--- config.mk ---
export PLATFORM = asap7
export DESIGN_NAME = sc_stream_decoder_flat
export DESIGN_NICKNAME = d
export VERILOG_FILES = /design/src/rtl/sc_stream_decoder_if.sv /design/src/rtl/sc_stream_decoder.sv /design/src/flat_wrapper.sv
export SDC_FILE = /design/constraint.sdc
export NUM_CORES = 1
export LEC_CHECK = 0
export ABC_AREA = 1
export BUFFER_PORTS_ARGS = -buffer_cell BUFx2_ASAP7_75t_R
export CAP_MARGIN = 20
export CORE_MARGIN = 1.5
export CORE_UTILIZATION = 60
export CORNER = BC
export CTS_BUF_LIST = BUFx8_ASAP7_75t_R
export CTS_CLUSTER_SIZE = 16
export DETAILED_ROUTE_END_ITERATION = 7
export PLACE_DENSITY_LB_ADDON = 0.25
export SKIP_CTS_REPAIR_TIMING = 1
export SYNTH_ARGS = -nofsm -noshare
export SYNTH_HDL_FRONTEND = slang
export SYNTH_SLANG_ARGS = --single-unit
--- constraint.sdc ---
# times in ps, capacitances in fF
create_clock -name clk -period 320 [get_ports clk]
set_clock_uncertainty 10 [all_clocks]
set_input_delay 32 -clock clk [delete_from_list [all_inputs] [get_ports clk]]
set_output_delay 32 -clock clk [all_outputs]
set_load 1 [all_outputs]
--- src/rtl/sc_stream_decoder_if.sv ---
// sc_stream_decoder_if: handshake and result bundle for the stochastic stream decoder
//   start/scale3   request to begin a run and its scaling mode
//   bit_in/bit_valid serial stream bit and its qualifier
//   out_ready      consumer accepts the result
//   busy/out_valid status: run in progress / result presented
//   count/value    ones count and decoded magnitude
interface sc_stream_decoder_if #(
    parameter int CW = 7
);
    logic          start;
    logic          scale3;
    logic          bit_in;
    logic          bit_valid;
    logic          out_ready;
    logic          busy;
    logic          out_valid;
    logic [CW-1:0] count;
    logic [CW+1:0] value;

    modport master (
        output start, scale3, bit_in, bit_valid, out_ready,
        input  busy, out_valid, count, value
    );

    modport slave (
        input  start, scale3, bit_in, bit_valid, out_ready,
        output busy, out_valid, count, value
    );
endinterface

--- src/rtl/sc_stream_decoder.sv ---
// sc_stream_decoder: counts ones over a LEN-bit stochastic stream and presents count and (optionally x3) value
//   clk  sole clock, rising edge
//   rst  synchronous active-high reset
//   bus  sc_stream_decoder_if slave: start/scale3/bit_in/bit_valid/out_ready in, busy/out_valid/count/value out
module sc_stream_decoder #(
    parameter int LEN = 64,
    parameter int CW  = $clog2(LEN) + 1
) (
    input  logic                clk,
    input  logic                rst,
    sc_stream_decoder_if.slave  bus
);
    typedef enum logic [1:0] {IDLE, ACCUM, HOLD} state_t;

    state_t        r_state;
    logic [CW-1:0] r_ones;
    logic [CW-1:0] r_smp;
    logic          r_scale3;
    logic          r_busy;
    logic          r_valid;
    logic [CW-1:0] r_count;
    logic [CW+1:0] r_value;
    logic [CW-1:0] w_ones;
    logic [CW+1:0] w_value;
    logic          w_last;

    assign w_ones  = r_ones + {{(CW-1){1'b0}}, bus.bit_in};
    // x3 as (n<<1)+n in the widened domain so 3*LEN never truncates
    assign w_value = r_scale3 ? ({2'b00, w_ones} << 1) + {2'b00, w_ones} : {2'b00, w_ones};
    assign w_last  = r_smp == CW'(LEN - 1);

    always_ff @(posedge clk) begin
        if (rst) begin
            r_state  <= IDLE;
            r_ones   <= '0;
            r_smp    <= '0;
            r_scale3 <= 1'b0;
            r_busy   <= 1'b0;
            r_valid  <= 1'b0;
            r_count  <= '0;
            r_value  <= '0;
        end else begin
            case (r_state)
                IDLE: begin
                    if (bus.start) begin
                        r_state  <= ACCUM;
                        r_ones   <= '0;
                        r_smp    <= '0;
                        r_scale3 <= bus.scale3;
                        r_busy   <= 1'b1;
                    end
                end
                ACCUM: begin
                    if (bus.bit_valid) begin
                        r_ones <= w_ones;
                        r_smp  <= w_last ? '0 : r_smp + 1'b1;
                        if (w_last) begin
                            r_state <= HOLD;
                            r_count <= w_ones;
                            r_value <= w_value;
                            r_valid <= 1'b1;
                        end
                    end
                end
                HOLD: begin
                    if (bus.out_ready) begin
                        r_valid <= 1'b0;
                        // a start alongside the release goes straight into the next run
                        r_state <= bus.start ? ACCUM : IDLE;
                        r_busy  <= bus.start;
                        if (bus.start) begin
                            r_ones   <= '0;
                            r_smp    <= '0;
                            r_scale3 <= bus.scale3;
                        end
                    end
                end
                default: r_state <= IDLE;
            endcase
        end
    end

    assign bus.busy      = r_busy;
    assign bus.out_valid = r_valid;
    assign bus.count     = r_count;
    assign bus.value     = r_value;
endmodule
--- src/flat_wrapper.sv ---
// flat-port wrapper written by rule: the top's interface ports become plain ports
module sc_stream_decoder_flat 
#(
    parameter int LEN = 64,
    parameter int CW  = $clog2(LEN) + 1
)
  (clk, rst, bus_start, bus_scale3, bus_bit_in, bus_bit_valid, bus_out_ready, bus_busy, bus_out_valid, bus_count, bus_value);
  sc_stream_decoder_if #(.CW(CW)) bus_i ();
  input  logic clk;
  input  logic rst;
  input wire logic [$bits(bus_i.start)-1:0] bus_start;
  input wire logic [$bits(bus_i.scale3)-1:0] bus_scale3;
  input wire logic [$bits(bus_i.bit_in)-1:0] bus_bit_in;
  input wire logic [$bits(bus_i.bit_valid)-1:0] bus_bit_valid;
  input wire logic [$bits(bus_i.out_ready)-1:0] bus_out_ready;
  output wire logic [$bits(bus_i.busy)-1:0] bus_busy;
  output wire logic [$bits(bus_i.out_valid)-1:0] bus_out_valid;
  output wire logic [$bits(bus_i.count)-1:0] bus_count;
  output wire logic [$bits(bus_i.value)-1:0] bus_value;
  assign bus_i.start = bus_start;
  assign bus_i.scale3 = bus_scale3;
  assign bus_i.bit_in = bus_bit_in;
  assign bus_i.bit_valid = bus_bit_valid;
  assign bus_i.out_ready = bus_out_ready;
  assign bus_busy = bus_i.busy;
  assign bus_out_valid = bus_i.out_valid;
  assign bus_count = bus_i.count;
  assign bus_value = bus_i.value;
  sc_stream_decoder #(.LEN(LEN), .CW(CW)) u_core (.clk(clk), .rst(rst), .bus(bus_i));
endmodule
==> key figures, run 1 <==
Finish
  • Sequential cell area: 9.914 sq um
  • Layout overhead on the synthesized area: 11.87%
  • Top library cells by usage in the layout, fill and taps aside: INVx1_ASAP7_75t_R (47), DFFHQNx1_ASAP7_75t_R (34), OA21x2_ASAP7_75t_R (24), BUFx2_ASAP7_75t_R (24), NAND2x1_ASAP7_75t_R (20)
  • Number of nets at the end of the flow: 278
  • Post-route cell area: 33.39 sq um
  • Final core area utilization: 70.46%
  • Area taken by multi-input logic gates: 16.78 sq um
  • Most common cell after layout, fill and taps aside: INVx1_ASAP7_75t_R
  • Ratio of cells with drive above 1 in the final layout: 35.66%
  • Layout filler cell count: ~260
  • Number of antenna repair diodes: 0

Run
  • Max-cap violations: 0

Setup path
  • Cell-by-cell listing of the critical path: NOR2x1 > AND3x1 > AND2x2 > AND3x4 > NAND2x2 > INVx2 > NAND2x1 > OR3x1 > AOI21x1
  • Critical Path Start: u_core.r_smp[1]
  • Stages on worst setup path: 9
  • Critical Path Sink: u_core.bus.value[8]
  • Max incr delay on CP: slightly above 40 ps
  • Reg-to-reg startpoint: u_core.r_smp[1]
  • Data arrival at the endpoint of the critical path: 269 ps
  • Slowest stage cell on the critical path: DFFHQNx1_ASAP7_75t_R
  • Family with the most delay on the worst path: simple AND/OR/NAND/NOR gates
  • Worst r2r dst: u_core.bus.value[8]
  • Critical path buffers and inverters: 1
  • Type of destination of the critical path: register
  • Critical Path Fanout Max: 17
  • Critical path type: register to register
  • Reg-to-reg setup timing slack: 67 ps
  • Worst path required time: about 340 ps
  • Type of origin of the critical path: register
  • Worst r2r path cells: 9

STA
  • Final setup violating endpoints: 0
  • Maximum operating frequency: 3955 MHz
  • Setup_tns: 0 ps
  • Post-route clock period utilization: 79.01%
  • Setup repair after global routing missed its margin: no
  • Final-report max-slew violation count: 0
  • Slew HR: 64.94%
  • Final Hold Fails: 0
  • Final critical path time including I/O delays and setup: 252.8 ps
  • Slew @ Worst Pin: roughly 110 ps

GRT
  • Wire length of the first global-routing pass: approximately 800 um
  • Pin count of the biggest net entering global routing: 24
  • GRT M4 Usage: about 1.8%
  • M3 layer usage reported by global route: 11.95%
  • Total global-route track usage: 6.107%
  • Most crowded layer after global routing: M2
  • Residual overflow from global routing: 0
  • Vias in the first global route: around 1900
  • GR Util M2: 13.96%

Synth
  • Area contributors post-synth: DFFHQNx1_ASAP7_75t_R (33%), OA21x2_ASAP7_75t_R (8.2%), INVx1_ASAP7_75t_R (6.6%)
  • Register bit count reported by yosys: 34
  • Xor and xnor fraction of the mapped netlist area: around 3.2%
  • Number of distinct library cells after synthesis: 30
  • Dominant cell type by area after synthesis: DFFHQNx1_ASAP7_75t_R
  • Mean Syn Cell Area: 0.1203 sq um
  • Area fraction in and, or, nand and nor cells after synthesis: 23.60%
  • Count of mapped cells out of synthesis: 248
  • YS warnings: 1
  • Portion of the post-synthesis area used by sequential elements: 33.22%
  • Fraction of the mapped netlist area in adder cells: 0%
  • Synth top area share: 33.22%
  • Net Count, Synth: 255
  • Combinational family with the most area after synthesis: compound AO/OA/AOI/OAI gates
  • Complex-gate fraction of the synthesized area: about 29%
  • Total standard cell area after synthesis: 29.85 sq um

Route
  • Wire length after detailed routing: 474 um
  • Drt via density: 6.289
  • First-iteration detailed-routing DRC count: 24
  • Post-route antenna net violation count: 0
  • DRC violation count after routing: 0
  • Number of iterations in the first detailed-routing pass: 3
  • Avg WL per Cell: 1.472 um
  • Total via count after detailed routing: 2025

Run status
  • Run status: finished, final reports clean

Clock tree
  • Register clock-pin slew on the reported worst setup and hold paths: between 10 and 15 ps
  • Number of buffers created by CTS: 5
  • Largest buffer count on any clock path: 2
  • Count of H-tree levels built during CTS: 2
  • Count of clock tree sinks: 34
  • TritonCTS clock tree: done
  • Clk Latency, worst-skew pair: 36 ps
  • Root buffer cell: BUFx8_ASAP7_75t_R

Place
  • Count of buffers inserted at the top-level ports: 24
  • Dpl cell area: ~32 sq um
  • Global placement routability congestion: 0.5187
  • DP Wirelength: 372.4 um

Power
  • Pwr Total: approximately 330 uW
  • IR Drop Worst-Case VDD: just over 3000 uV
  • Pwr per Cell Area: approximately 9900 mW/mm^2
  • Leak: about 0.021 uW

Die
  • Initial Util: 62.98%
  • Core ar.: 47.39 sq um
  • Die extent in x: 10.05 um
  • Vert. Die Dim: approximately 10 um
  • Die footprint: about 100 sq um
  • Number of I/O pins: 25
  • Number of standard-cell rows in the floorplan: 25

Worst hold path
  • Hold Path Class: primary input to register
  • Hold path startpoint: rst
## layer usage
layer  wire length [um]  share of wire, %
M3                  227                48
M4                   27               5.7
M6                    0                 0
M5                   16               3.4
M2                  202                43
M7                    0                 0
## synth_stat cells
library cell,number
OA211x2_ASAP7_75t_R,6
BUFx6f_ASAP7_75t_R,1
INVx2_ASAP7_75t_R,7
NOR2x2_ASAP7_75t_R,2
AND3x4_ASAP7_75t_R,1
AOI221x1_ASAP7_75t_R,1
AO22x1_ASAP7_75t_R,4
AOI211x1_ASAP7_75t_R,2
BUFx3_ASAP7_75t_R,1
XOR2x2_ASAP7_75t_R,6
AOI21x1_ASAP7_75t_R,13
NAND2x1_ASAP7_75t_R,20
NAND3x1_ASAP7_75t_R,4
INVx3_ASAP7_75t_R,1
OAI21x1_ASAP7_75t_R,12
AND3x1_ASAP7_75t_R,6
BUFx4_ASAP7_75t_R,1
OR3x1_ASAP7_75t_R,1
AO21x1_ASAP7_75t_R,13
AND2x2_ASAP7_75t_R,13
BUFx2_ASAP7_75t_R,5
NOR3x1_ASAP7_75t_R,1
NAND3x2_ASAP7_75t_R,1
INVx1_ASAP7_75t_R,45
OA22x2_ASAP7_75t_R,1
NAND2x2_ASAP7_75t_R,5
OA21x2_ASAP7_75t_R,24
NOR2x1_ASAP7_75t_R,14
DFFHQNx1_ASAP7_75t_R,34
AO32x1_ASAP7_75t_R,3
## cells by family (layout without fill, tap and decap cells)
logic type	after synthesis	count (layout)
xor+xnor	6	6
simple gates	68	68
flops	34	34
buf+inv	61	85
compound gates	79	79
## worst min path at each step
stage / cells after the start / endpoint / slack (ps)
after floorplan: 1 / u_core.r_smp[6] / 27
after global routing: 2 / u_core.r_scale3 / 6
after CTS: 2 / u_core.r_scale3 / 7
after global placement: 1 / u_core.r_smp[6] / 29
final: 2 / u_core.bus.value[7] / 6
after detailed placement: 1 / u_core.r_smp[6] / 29
## where the power goes
group | internal [uW] | switching, uW
Combinational | 13.3 | 20.5
Clock | 73.7 | 57.5
Sequential | 164 | 2.52
Total | 251 | 80.5
## flip-flops by register name (all words and copies together) (netlist names)
signal,flops
u_core.bus.out_valid,1
u_core.r_smp,7
u_core.r_ones,7
u_core.r_scale3,1
u_core.r_state,2
u_core.bus.value,9
u_core.bus.count,6
u_core.bus.busy,1
## metrics by stage
stage	hold slack [ps]	setup WS, ps	instances
floorplan	27.14	91.05	248
global placement	28.92	73.24	314
detailed placement	28.54	69.68	314
CTS	6.663	68.38	322
global route	6.030	57.66	322
finish	6.093	67.16	322
## final cells by class
type | instances | share of cell area [%]
Tap cell | 50 | 4.367
Clock buffer | 5 | 2.620
Sequential cell | 34 | 29.69
Clock inverter | 3 | 0.4803
Timing Repair Buffer | 24 | 5.240
Multi-Input combinational cell | 153 | 50.26
Inverter | 53 | 7.336
No activity file was read; power rests on OpenSTA's default activity.
==> inputs of run 2 (changes only) <==
--- a/config.mk
+++ b/config.mk
@@ -5,11 +5,11 @@
 export SDC_FILE = /design/constraint.sdc
 export NUM_CORES = 1
 export LEC_CHECK = 0
-export ABC_AREA = 1
+export ABC_AREA = 0
 export BUFFER_PORTS_ARGS = -buffer_cell BUFx2_ASAP7_75t_R
 export CAP_MARGIN = 20
 export CORE_MARGIN = 1.5
-export CORE_UTILIZATION = 60
+export CORE_UTILIZATION = 55
 export CORNER = BC
 export CTS_BUF_LIST = BUFx8_ASAP7_75t_R
 export CTS_CLUSTER_SIZE = 16
==> constraint.sdc (replaced) <==
# times in ps, capacitances in fF
create_clock -name clk -period 210 [get_ports clk]
set_clock_uncertainty 10 [all_clocks]
set_input_delay 21 -clock clk [delete_from_list [all_inputs] [get_ports clk]]
set_output_delay 21 -clock clk [all_outputs]
set_load 1 [all_outputs]
==> key figures, run 2 <==
Setup path
  • Data arrival at the endpoint of the critical path: 230 ps (-39 ps)
  • Type of destination of the critical path: register
  • Critical Path Start: u_core.r_ones[2]
  • Family with the most delay on the worst path: compound AO/OA/AOI/OAI gates
  • Worst path required time: 234 ps (-102 ps)
  • Max incr delay on CP: 43 ps (+3 ps)
  • Critical Path Fanout Max: 7 (-10)
  • Critical path type: register to register
  • Type of origin of the critical path: register
  • Reg-to-reg startpoint: u_core.r_ones[2]
  • Critical path buffers and inverters: 1 (unchanged)
  • Cell-by-cell listing of the critical path: BUFx6f > AND2x2 > AO31x2 > AO221x2 > AND3x1 > OR5x1 > OA211x2
  • Slowest stage cell on the critical path: DFFHQNx1_ASAP7_75t_R

Route
  • Number of iterations in the first detailed-routing pass: 2 (-1)
  • Avg WL per Cell: 1.701 um (+16%)
  • Post-route antenna net violation count: 0 (unchanged)
  • First-iteration detailed-routing DRC count: 16 (-33%)
  • Wire length after detailed routing: 636 um (+34%)
  • DRC violation count after routing: 0 (unchanged)
  • Total via count after detailed routing: 2537 (+25%)
  • Drt via density: 6.783 (+7.9%)

Synth
  • Register bit count reported by yosys: 34 (unchanged)
  • Portion of the post-synthesis area used by sequential elements: 31.53% (-1.7 points)
  • Synth top area share: 31.53% (-1.7 points)
  • Area contributors post-synth: DFFHQNx1_ASAP7_75t_R (32%), OA211x2_ASAP7_75t_R (6.3%), OA21x2_ASAP7_75t_R (5.8%)
  • YS warnings: 1 (unchanged)
  • Number of distinct library cells after synthesis: 34 (+13%)
  • Most frequent cell after synthesis: INVx1_ASAP7_75t_R
  • Ranking of synthesized cells by instance count: INVx1_ASAP7_75t_R (38), DFFHQNx1_ASAP7_75t_R (34), NAND2x1_ASAP7_75t_R (20)
  • Count of mapped cells out of synthesis: 268 (+8.1%)
  • Mean Syn Cell Area: 0.1173 sq um (-2.5%)
  • Dominant cell type by area after synthesis: DFFHQNx1_ASAP7_75t_R
  • Net Count, Synth: 275 (+7.8%)
  • Main synth FF type: DFFHQNx1_ASAP7_75t_R
  • Total standard cell area after synthesis: 31.45 sq um (+5.4%)
  • Async SR Flop Fraction: 0% (unchanged)

STA
  • Slew @ Worst Pin: 104.2 ps (-8.014 ps)
  • Post-Route Hold Slack: 3.576 ps (-2.517 ps)
  • Setup repair after global routing missed its margin: no
  • Setup_tns: 0 ps (unchanged)
  • Final-report max-slew violation count: 0 (unchanged)
  • Final Hold Fails: 0 (unchanged)
  • Post-route clock period utilization: 97.99% (+19 points)
  • Slew HR: 67.44% (+2.5 points)
  • Final setup violating endpoints: 0 (unchanged)
  • Maximum operating frequency: 4860 MHz (+23%)
  • Final critical path time including I/O delays and setup: 205.8 ps (-47.07 ps)

Power
  • Combinational cell fraction of total power: 10.8% (+0.6 points)
  • Flop pwr share: 49.0% (-1.2 points)
  • Switching power: 125.2 uW (+56%)
  • Leak: 0.02768 uW (+29%)
  • Pwr per Cell Area: 13430 mW/mm^2 (+35%)
  • Portion of total power attributed to the clock network: 40.1% (+0.5 points)
  • IR Drop Worst-Case VDD: 3650 uV (+20%)
  • Internal power consumption: 382.9 uW (+53%)
  • Sw frac: 24.65% (+0.35 points)

Clock tree
  • Number of buffers created by CTS: 5 (unchanged)
  • Largest buffer count on any clock path: 2 (unchanged)
  • Register clock-pin slew on the reported worst setup and hold paths: 12 ps (about the same)
  • Clk Latency, worst-skew pair: 37 ps (about the same)
  • Count of H-tree levels built during CTS: 2 (unchanged)
  • Root buffer cell: BUFx8_ASAP7_75t_R
  • Count of clock tree sinks: 34 (unchanged)
  • TritonCTS clock tree: done

Die
  • Number of I/O pins: 25 (unchanged)
  • Vert. Die Dim: 10.56 um (+5.1%)
  • Initial Util: 57.47% (-5.5 points)
  • Die footprint: 111.5 sq um (+10%)
  • Die extent in x: 10.56 um (+5.1%)
  • Number of standard-cell rows in the floorplan: 27 (+8.0%)
  • Core ar.: 54.72 sq um (+15%)

GRT
  • Residual overflow from global routing: 0 (unchanged)
  • Wire length of the first global-routing pass: 1071 um (+32%)
  • Total global-route track usage: 7.249% (+1.1 points)
  • Vias in the first global route: 2375 (+24%)
  • Pin count of the biggest net entering global routing: 23 (-4.2%)

Run
  • Max-cap violations: 0 (unchanged)

Finish
  • Ratio of cells with drive above 1 in the final layout: 42.81% (+7.2 points)
  • Number of antenna repair diodes: 0 (unchanged)
  • Top library cells by usage in the layout, fill and taps aside: INVx1_ASAP7_75t_R (39), BUFx3_ASAP7_75t_R (35), DFFHQNx1_ASAP7_75t_R (31)
  • Number of nets at the end of the flow: 326 (+17%)
  • Layout overhead on the synthesized area: 20.35%
  • Post-route cell area: 37.85 sq um (+13%)
  • Most common cell after layout, fill and taps aside: INVx1_ASAP7_75t_R
  • Number of flip-flops under the largest register name: 9 (unchanged)

Worst hold path
  • Hold path startpoint: bus_start
  • Hold Path Class: primary input to register

Place
  • Dpl cell area: 36.70 sq um (+13%)
  • Global placement routability congestion: 0.5283 (+1.9%)
  • Count of buffers inserted at the top-level ports: 24 (unchanged)
  • DP Wirelength: 475.1 um (+28%)

Run status
  • Run status: finished, final reports clean
## run 2: worst paths after layout
kind              cells past startpoint  slack [ps]             endpoint
setup reg to reg                      7           4  u_core.bus.value[6]
hold reg to reg                       2          32      u_core.r_smp[6]
setup / recovery                      7           4  u_core.bus.value[6]
hold / removal                        3           4    u_core.r_state[0]
## run 2: power groups by stage
| stage | clock, uW | combinational (uW) | sequential, uW |
|---|---|---|---|
| finish | 204 | 55.1 | 249 |
| detailed placement | 0 | 54.4 | 257 |
| global route | 210 | 57.1 | 249 |
| floorplan | 0 | 40.8 | 258 |
| global placement | 0 | 54.0 | 257 |
| CTS | 204 | 54.4 | 249 |
## run 2: through the flow
stage | util (%) | setup WS [ps] | total power (uW) | std cells
after floorplan | - | -21.53 | 299.0 | 268
after global placement | 67.07 | -2.040 | 310.7 | 365
after detailed placement | 67.07 | -4.333 | 311.1 | 365
after CTS | 68.96 | 1.414 | 508.1 | 373
after global routing | 69.17 | 0.4267 | 516.3 | 374
final | 69.17 | 4.226 | 508.2 | 374
## run 2: area by class of cell
type	count	area, sq um
fill	317	16.87
inverter	39	1.720
tap	54	1.575
clock inverter	3	0.1604
sequential	34	9.958
clock buffer	5	0.8748
timing repair buffer	63	5.322
multi-input combinational	176	18.24
## run 2: cells by family (layout without fill, tap and decap cells)
family | count (synthesis) | after routing | share of synthesized area [%]
AND/OR/NAND/NOR | 93 | 93 | 27.45
XOR/XNOR | 6 | 6 | 3.060
flip-flops | 34 | 34 | 31.53
AO/OA/AOI/OAI | 77 | 77 | 27.45
buffers and inverters | 58 | 110 | 10.52
## run 2: worst register-to-register path, delay by kind of cell, from the launching register on
kind                   cells  stage delay [ps]
AOI/OAI and AO/OA          3               69
DFF                        1               43
and+or+nand+nor            3               63
buffers and inverters      1               19
## run 2: metal layers
| layer | up-vias | part of all wire (%) | wire length, um | global-route usage, % |
|---|---|---|---|---|
| M1 | 1021 | - | - | - |
| M2 | 1360 | 37 | 236 | 15.25 |
| M3 | 136 | 51 | 325 | 15.44 |
| M4 | 20 | 9.3 | 59 | 2.250 |
| M5 | 0 | 2.2 | 14 | 1.914 |
| M6 | 0 | 0 | 0 | 0 |
| M7 | - | 0 | 0 | 0 |
==> inputs of run 3 (changes only) <==
==> constraint.sdc (replaced) <==
# times in ps, capacitances in fF
create_clock -name clk -period 210 [get_ports clk]
set_clock_uncertainty 10 [all_clocks]
set_input_delay 10.5 -clock clk [delete_from_list [all_inputs] [get_ports clk]]
set_output_delay 10.5 -clock clk [all_outputs]
set_load 1 [all_outputs]
==> key figures, run 3 (same netlist as run 2, synthesis figures left out) <==
Clock tree
  • Count of clock tree sinks: 34 (unchanged)
  • Largest buffer count on any clock path: 2 (unchanged)
  • Count of H-tree levels built during CTS: 2 (unchanged)
  • TritonCTS clock tree: done
  • Root buffer cell: BUFx8_ASAP7_75t_R
  • Register clock-pin slew on the reported worst setup and hold paths: 12 ps (about the same)
  • Clk Latency, worst-skew pair: 36 ps (about the same)
  • Number of buffers created by CTS: 5 (unchanged)

Power
  • Leak: 0.02759 uW (-0.34%)
  • Pwr Total: 507.8 uW (about the same)
  • Portion of total power attributed to the clock network: 39.9% (-0.2 points)
  • Pwr per Cell Area: 13380 mW/mm^2 (-0.35%)
  • Sw frac: 24.42% (-0.22 points)
  • Flop pwr share: 49.1% (about the same)
  • Internal power consumption: 383.7 uW (+0.22%)
  • Switching power: 124.0 uW (-0.99%)
  • IR Drop Worst-Case VDD: 3048 uV (-16%)
  • Combinational cell fraction of total power: 11.0% (+0.2 points)

Die
  • Die extent in x: 10.56 um (unchanged)
  • Number of standard-cell rows in the floorplan: 27 (unchanged)
  • Die footprint: 111.5 sq um (unchanged)
  • Initial Util: 57.47% (unchanged)
  • Number of I/O pins: 25 (unchanged)
  • Vert. Die Dim: 10.56 um (unchanged)
  • Core ar.: 54.72 sq um (unchanged)

Run status
  • Run status: finished with violations
  • Violated checks: hold timing

STA
  • Maximum operating frequency: 4849 MHz (-0.21%)
  • Final critical path time including I/O delays and setup: 206.2 ps (+0.4363 ps)
  • Slew HR: 67.70% (+0.26 points)
  • Post-Route Hold Slack: -1.228 ps (-4.804 ps)
  • Slew @ Worst Pin: 103.4 ps (-0.8166 ps)
  • Post-route clock period utilization: 98.20% (+0.21 points)
  • Final Hold Fails: 3 (+3)
  • Final-report max-slew violation count: 0 (unchanged)
  • Setup repair after global routing missed its margin: no
  • Final setup violating endpoints: 0 (unchanged)
  • Final setup margin: 3.790 ps (-0.4363 ps)

Route
  • DRC violation count after routing: 0 (unchanged)
  • Number of iterations in the first detailed-routing pass: 2 (unchanged)
  • Drt via density: 6.644 (-2.1%)
  • Wire length after detailed routing: 623 um (-2.0%)
  • First-iteration detailed-routing DRC count: 42 (+26)
  • Avg WL per Cell: 1.657 um (-2.6%)
  • Post-route antenna net violation count: 0 (unchanged)
  • Total via count after detailed routing: 2498 (-1.5%)

Finish
  • Ratio of cells with drive above 1 in the final layout: 42.86% (+0.045 points)
  • Top library cells by usage in the layout, fill and taps aside: INVx1_ASAP7_75t_R (39), BUFx3_ASAP7_75t_R (33), DFFHQNx1_ASAP7_75t_R (31)
  • Layout overhead on the synthesized area: 20.68%
  • Number of flip-flops under the largest register name: 9 (unchanged)
  • Most common cell after layout, fill and taps aside: INVx1_ASAP7_75t_R
  • Number of antenna repair diodes: 0 (unchanged)
  • Number of nets at the end of the flow: 328 (+0.61%)

Setup path
  • Type of destination of the critical path: register
  • Worst path required time: 235 ps (about the same)
  • Type of origin of the critical path: register
  • Max incr delay on CP: 43 ps (about the same)
  • Cell-by-cell listing of the critical path: BUFx6f > AND2x2 > AO31x2 > AO221x1 > AND3x1 > OR5x1 > OA211x2
  • Slowest stage cell on the critical path: DFFHQNx1_ASAP7_75t_R
  • Critical path type: register to register
  • Data arrival at the endpoint of the critical path: 231 ps (about the same)
  • Critical Path Fanout Max: 7 (unchanged)

Place
  • Count of buffers inserted at the top-level ports: 24 (unchanged)
  • DP Wirelength: 465 um (-2.1%)
  • Global placement routability congestion: 0.5407 (+2.3%)
  • Worst slack after detailed placement: -3.286 ps (+1.047 ps)

Worst hold path
  • Hold Path Class: primary input to register

Run
  • Max-cap violations: 0 (unchanged)

GRT
  • Total global-route track usage: 6.945% (-0.30 points)
  • Pin count of the biggest net entering global routing: 23 (unchanged)
  • Vias in the first global route: 2356 (-0.80%)
  • Residual overflow from global routing: 0 (unchanged)
  • Wire length of the first global-routing pass: 1018 um (-4.9%)
==> run 3: cell types whose count changed in the layout (fill, tap and decap cells not counted), sizes merged <==
| cell | before | now |
|---|---|---|
| BUF | 68 | 70 |
==> run 3: cell type report <==
class | instances | area (sq um)
well taps | 54 | 1.575
inverters | 39 | 1.720
repair buffers | 65 | 5.438
fillers | 308 | 16.77
clock buffers | 5 | 0.8748
clock inverters | 3 | 0.1604
flip-flops and latches | 34 | 9.958
multi-input cells | 176 | 18.23
==> run 3: critical path, delay by kind of cell, from the launching register on <==
| family | cells | cell delay, ps |
|---|---|---|
| and+or+nand+nor | 3 | 64 |
| buffers and inverters | 1 | 18 |
| DFF | 1 | 43 |
| AOI/OAI and AO/OA | 3 | 69 |
==> run 3: metal layers <==
| metal | GRT usage (%) | part of all wire, % | wire [um] |
|---|---|---|---|
| M2 | 14.68 | 38 | 239 |
| M3 | 14.81 | 50 | 313 |
| M5 | 1.689 | 1.8 | 11 |
| M4 | 2.213 | 9.1 | 57 |
| M6 | 0 | 0 | 0 |
| M7 | 0 | 0 | 0 |
==> run 3: path summary, 6_finish.rpt <==
check                   startpoint             endpoint  slack [ps]  depth (start not counted)
setup / recovery  u_core.r_ones[2]  u_core.bus.value[4]           4                          7
hold / removal                 rst      u_core.r_smp[4]          -1                          3
setup reg to reg  u_core.r_ones[2]  u_core.bus.value[4]           4                          7
hold reg to reg    u_core.r_smp[6]      u_core.r_smp[6]          31                          2
==> run 3: power by group through the flow <==
stage          clock [uW]  sequential, uW  combinational [uW]
3_3_place_gp            0             257                53.5
4_1_cts               204             249                53.8
2_1_floorplan           0             258                40.8
6_report              203             249                55.8
3_5_place_dp            0             257                53.7
5_1_grt               211             249                58.1
==> run 3: through the flow <==
| stage | util (%) | hold slack (ps) | area [sq um] | setup TNS [ps] | cells |
|---|---|---|---|---|---|
| finish | 69.36 | -1.228 | 37.95 | 0 | 376 |
| global route | 69.36 | 0.2151 | 37.95 | 0 | 376 |
| CTS | 68.64 | -12.88 | 37.56 | 0 | 371 |
| detailed placement | 66.75 | 25.49 | 36.52 | -7.628 | 363 |
| global placement | 66.75 | 25.35 | 36.52 | -3.888 | 363 |
| floorplan | - | 8.348 | 31.48 | -68.94 | 268 |
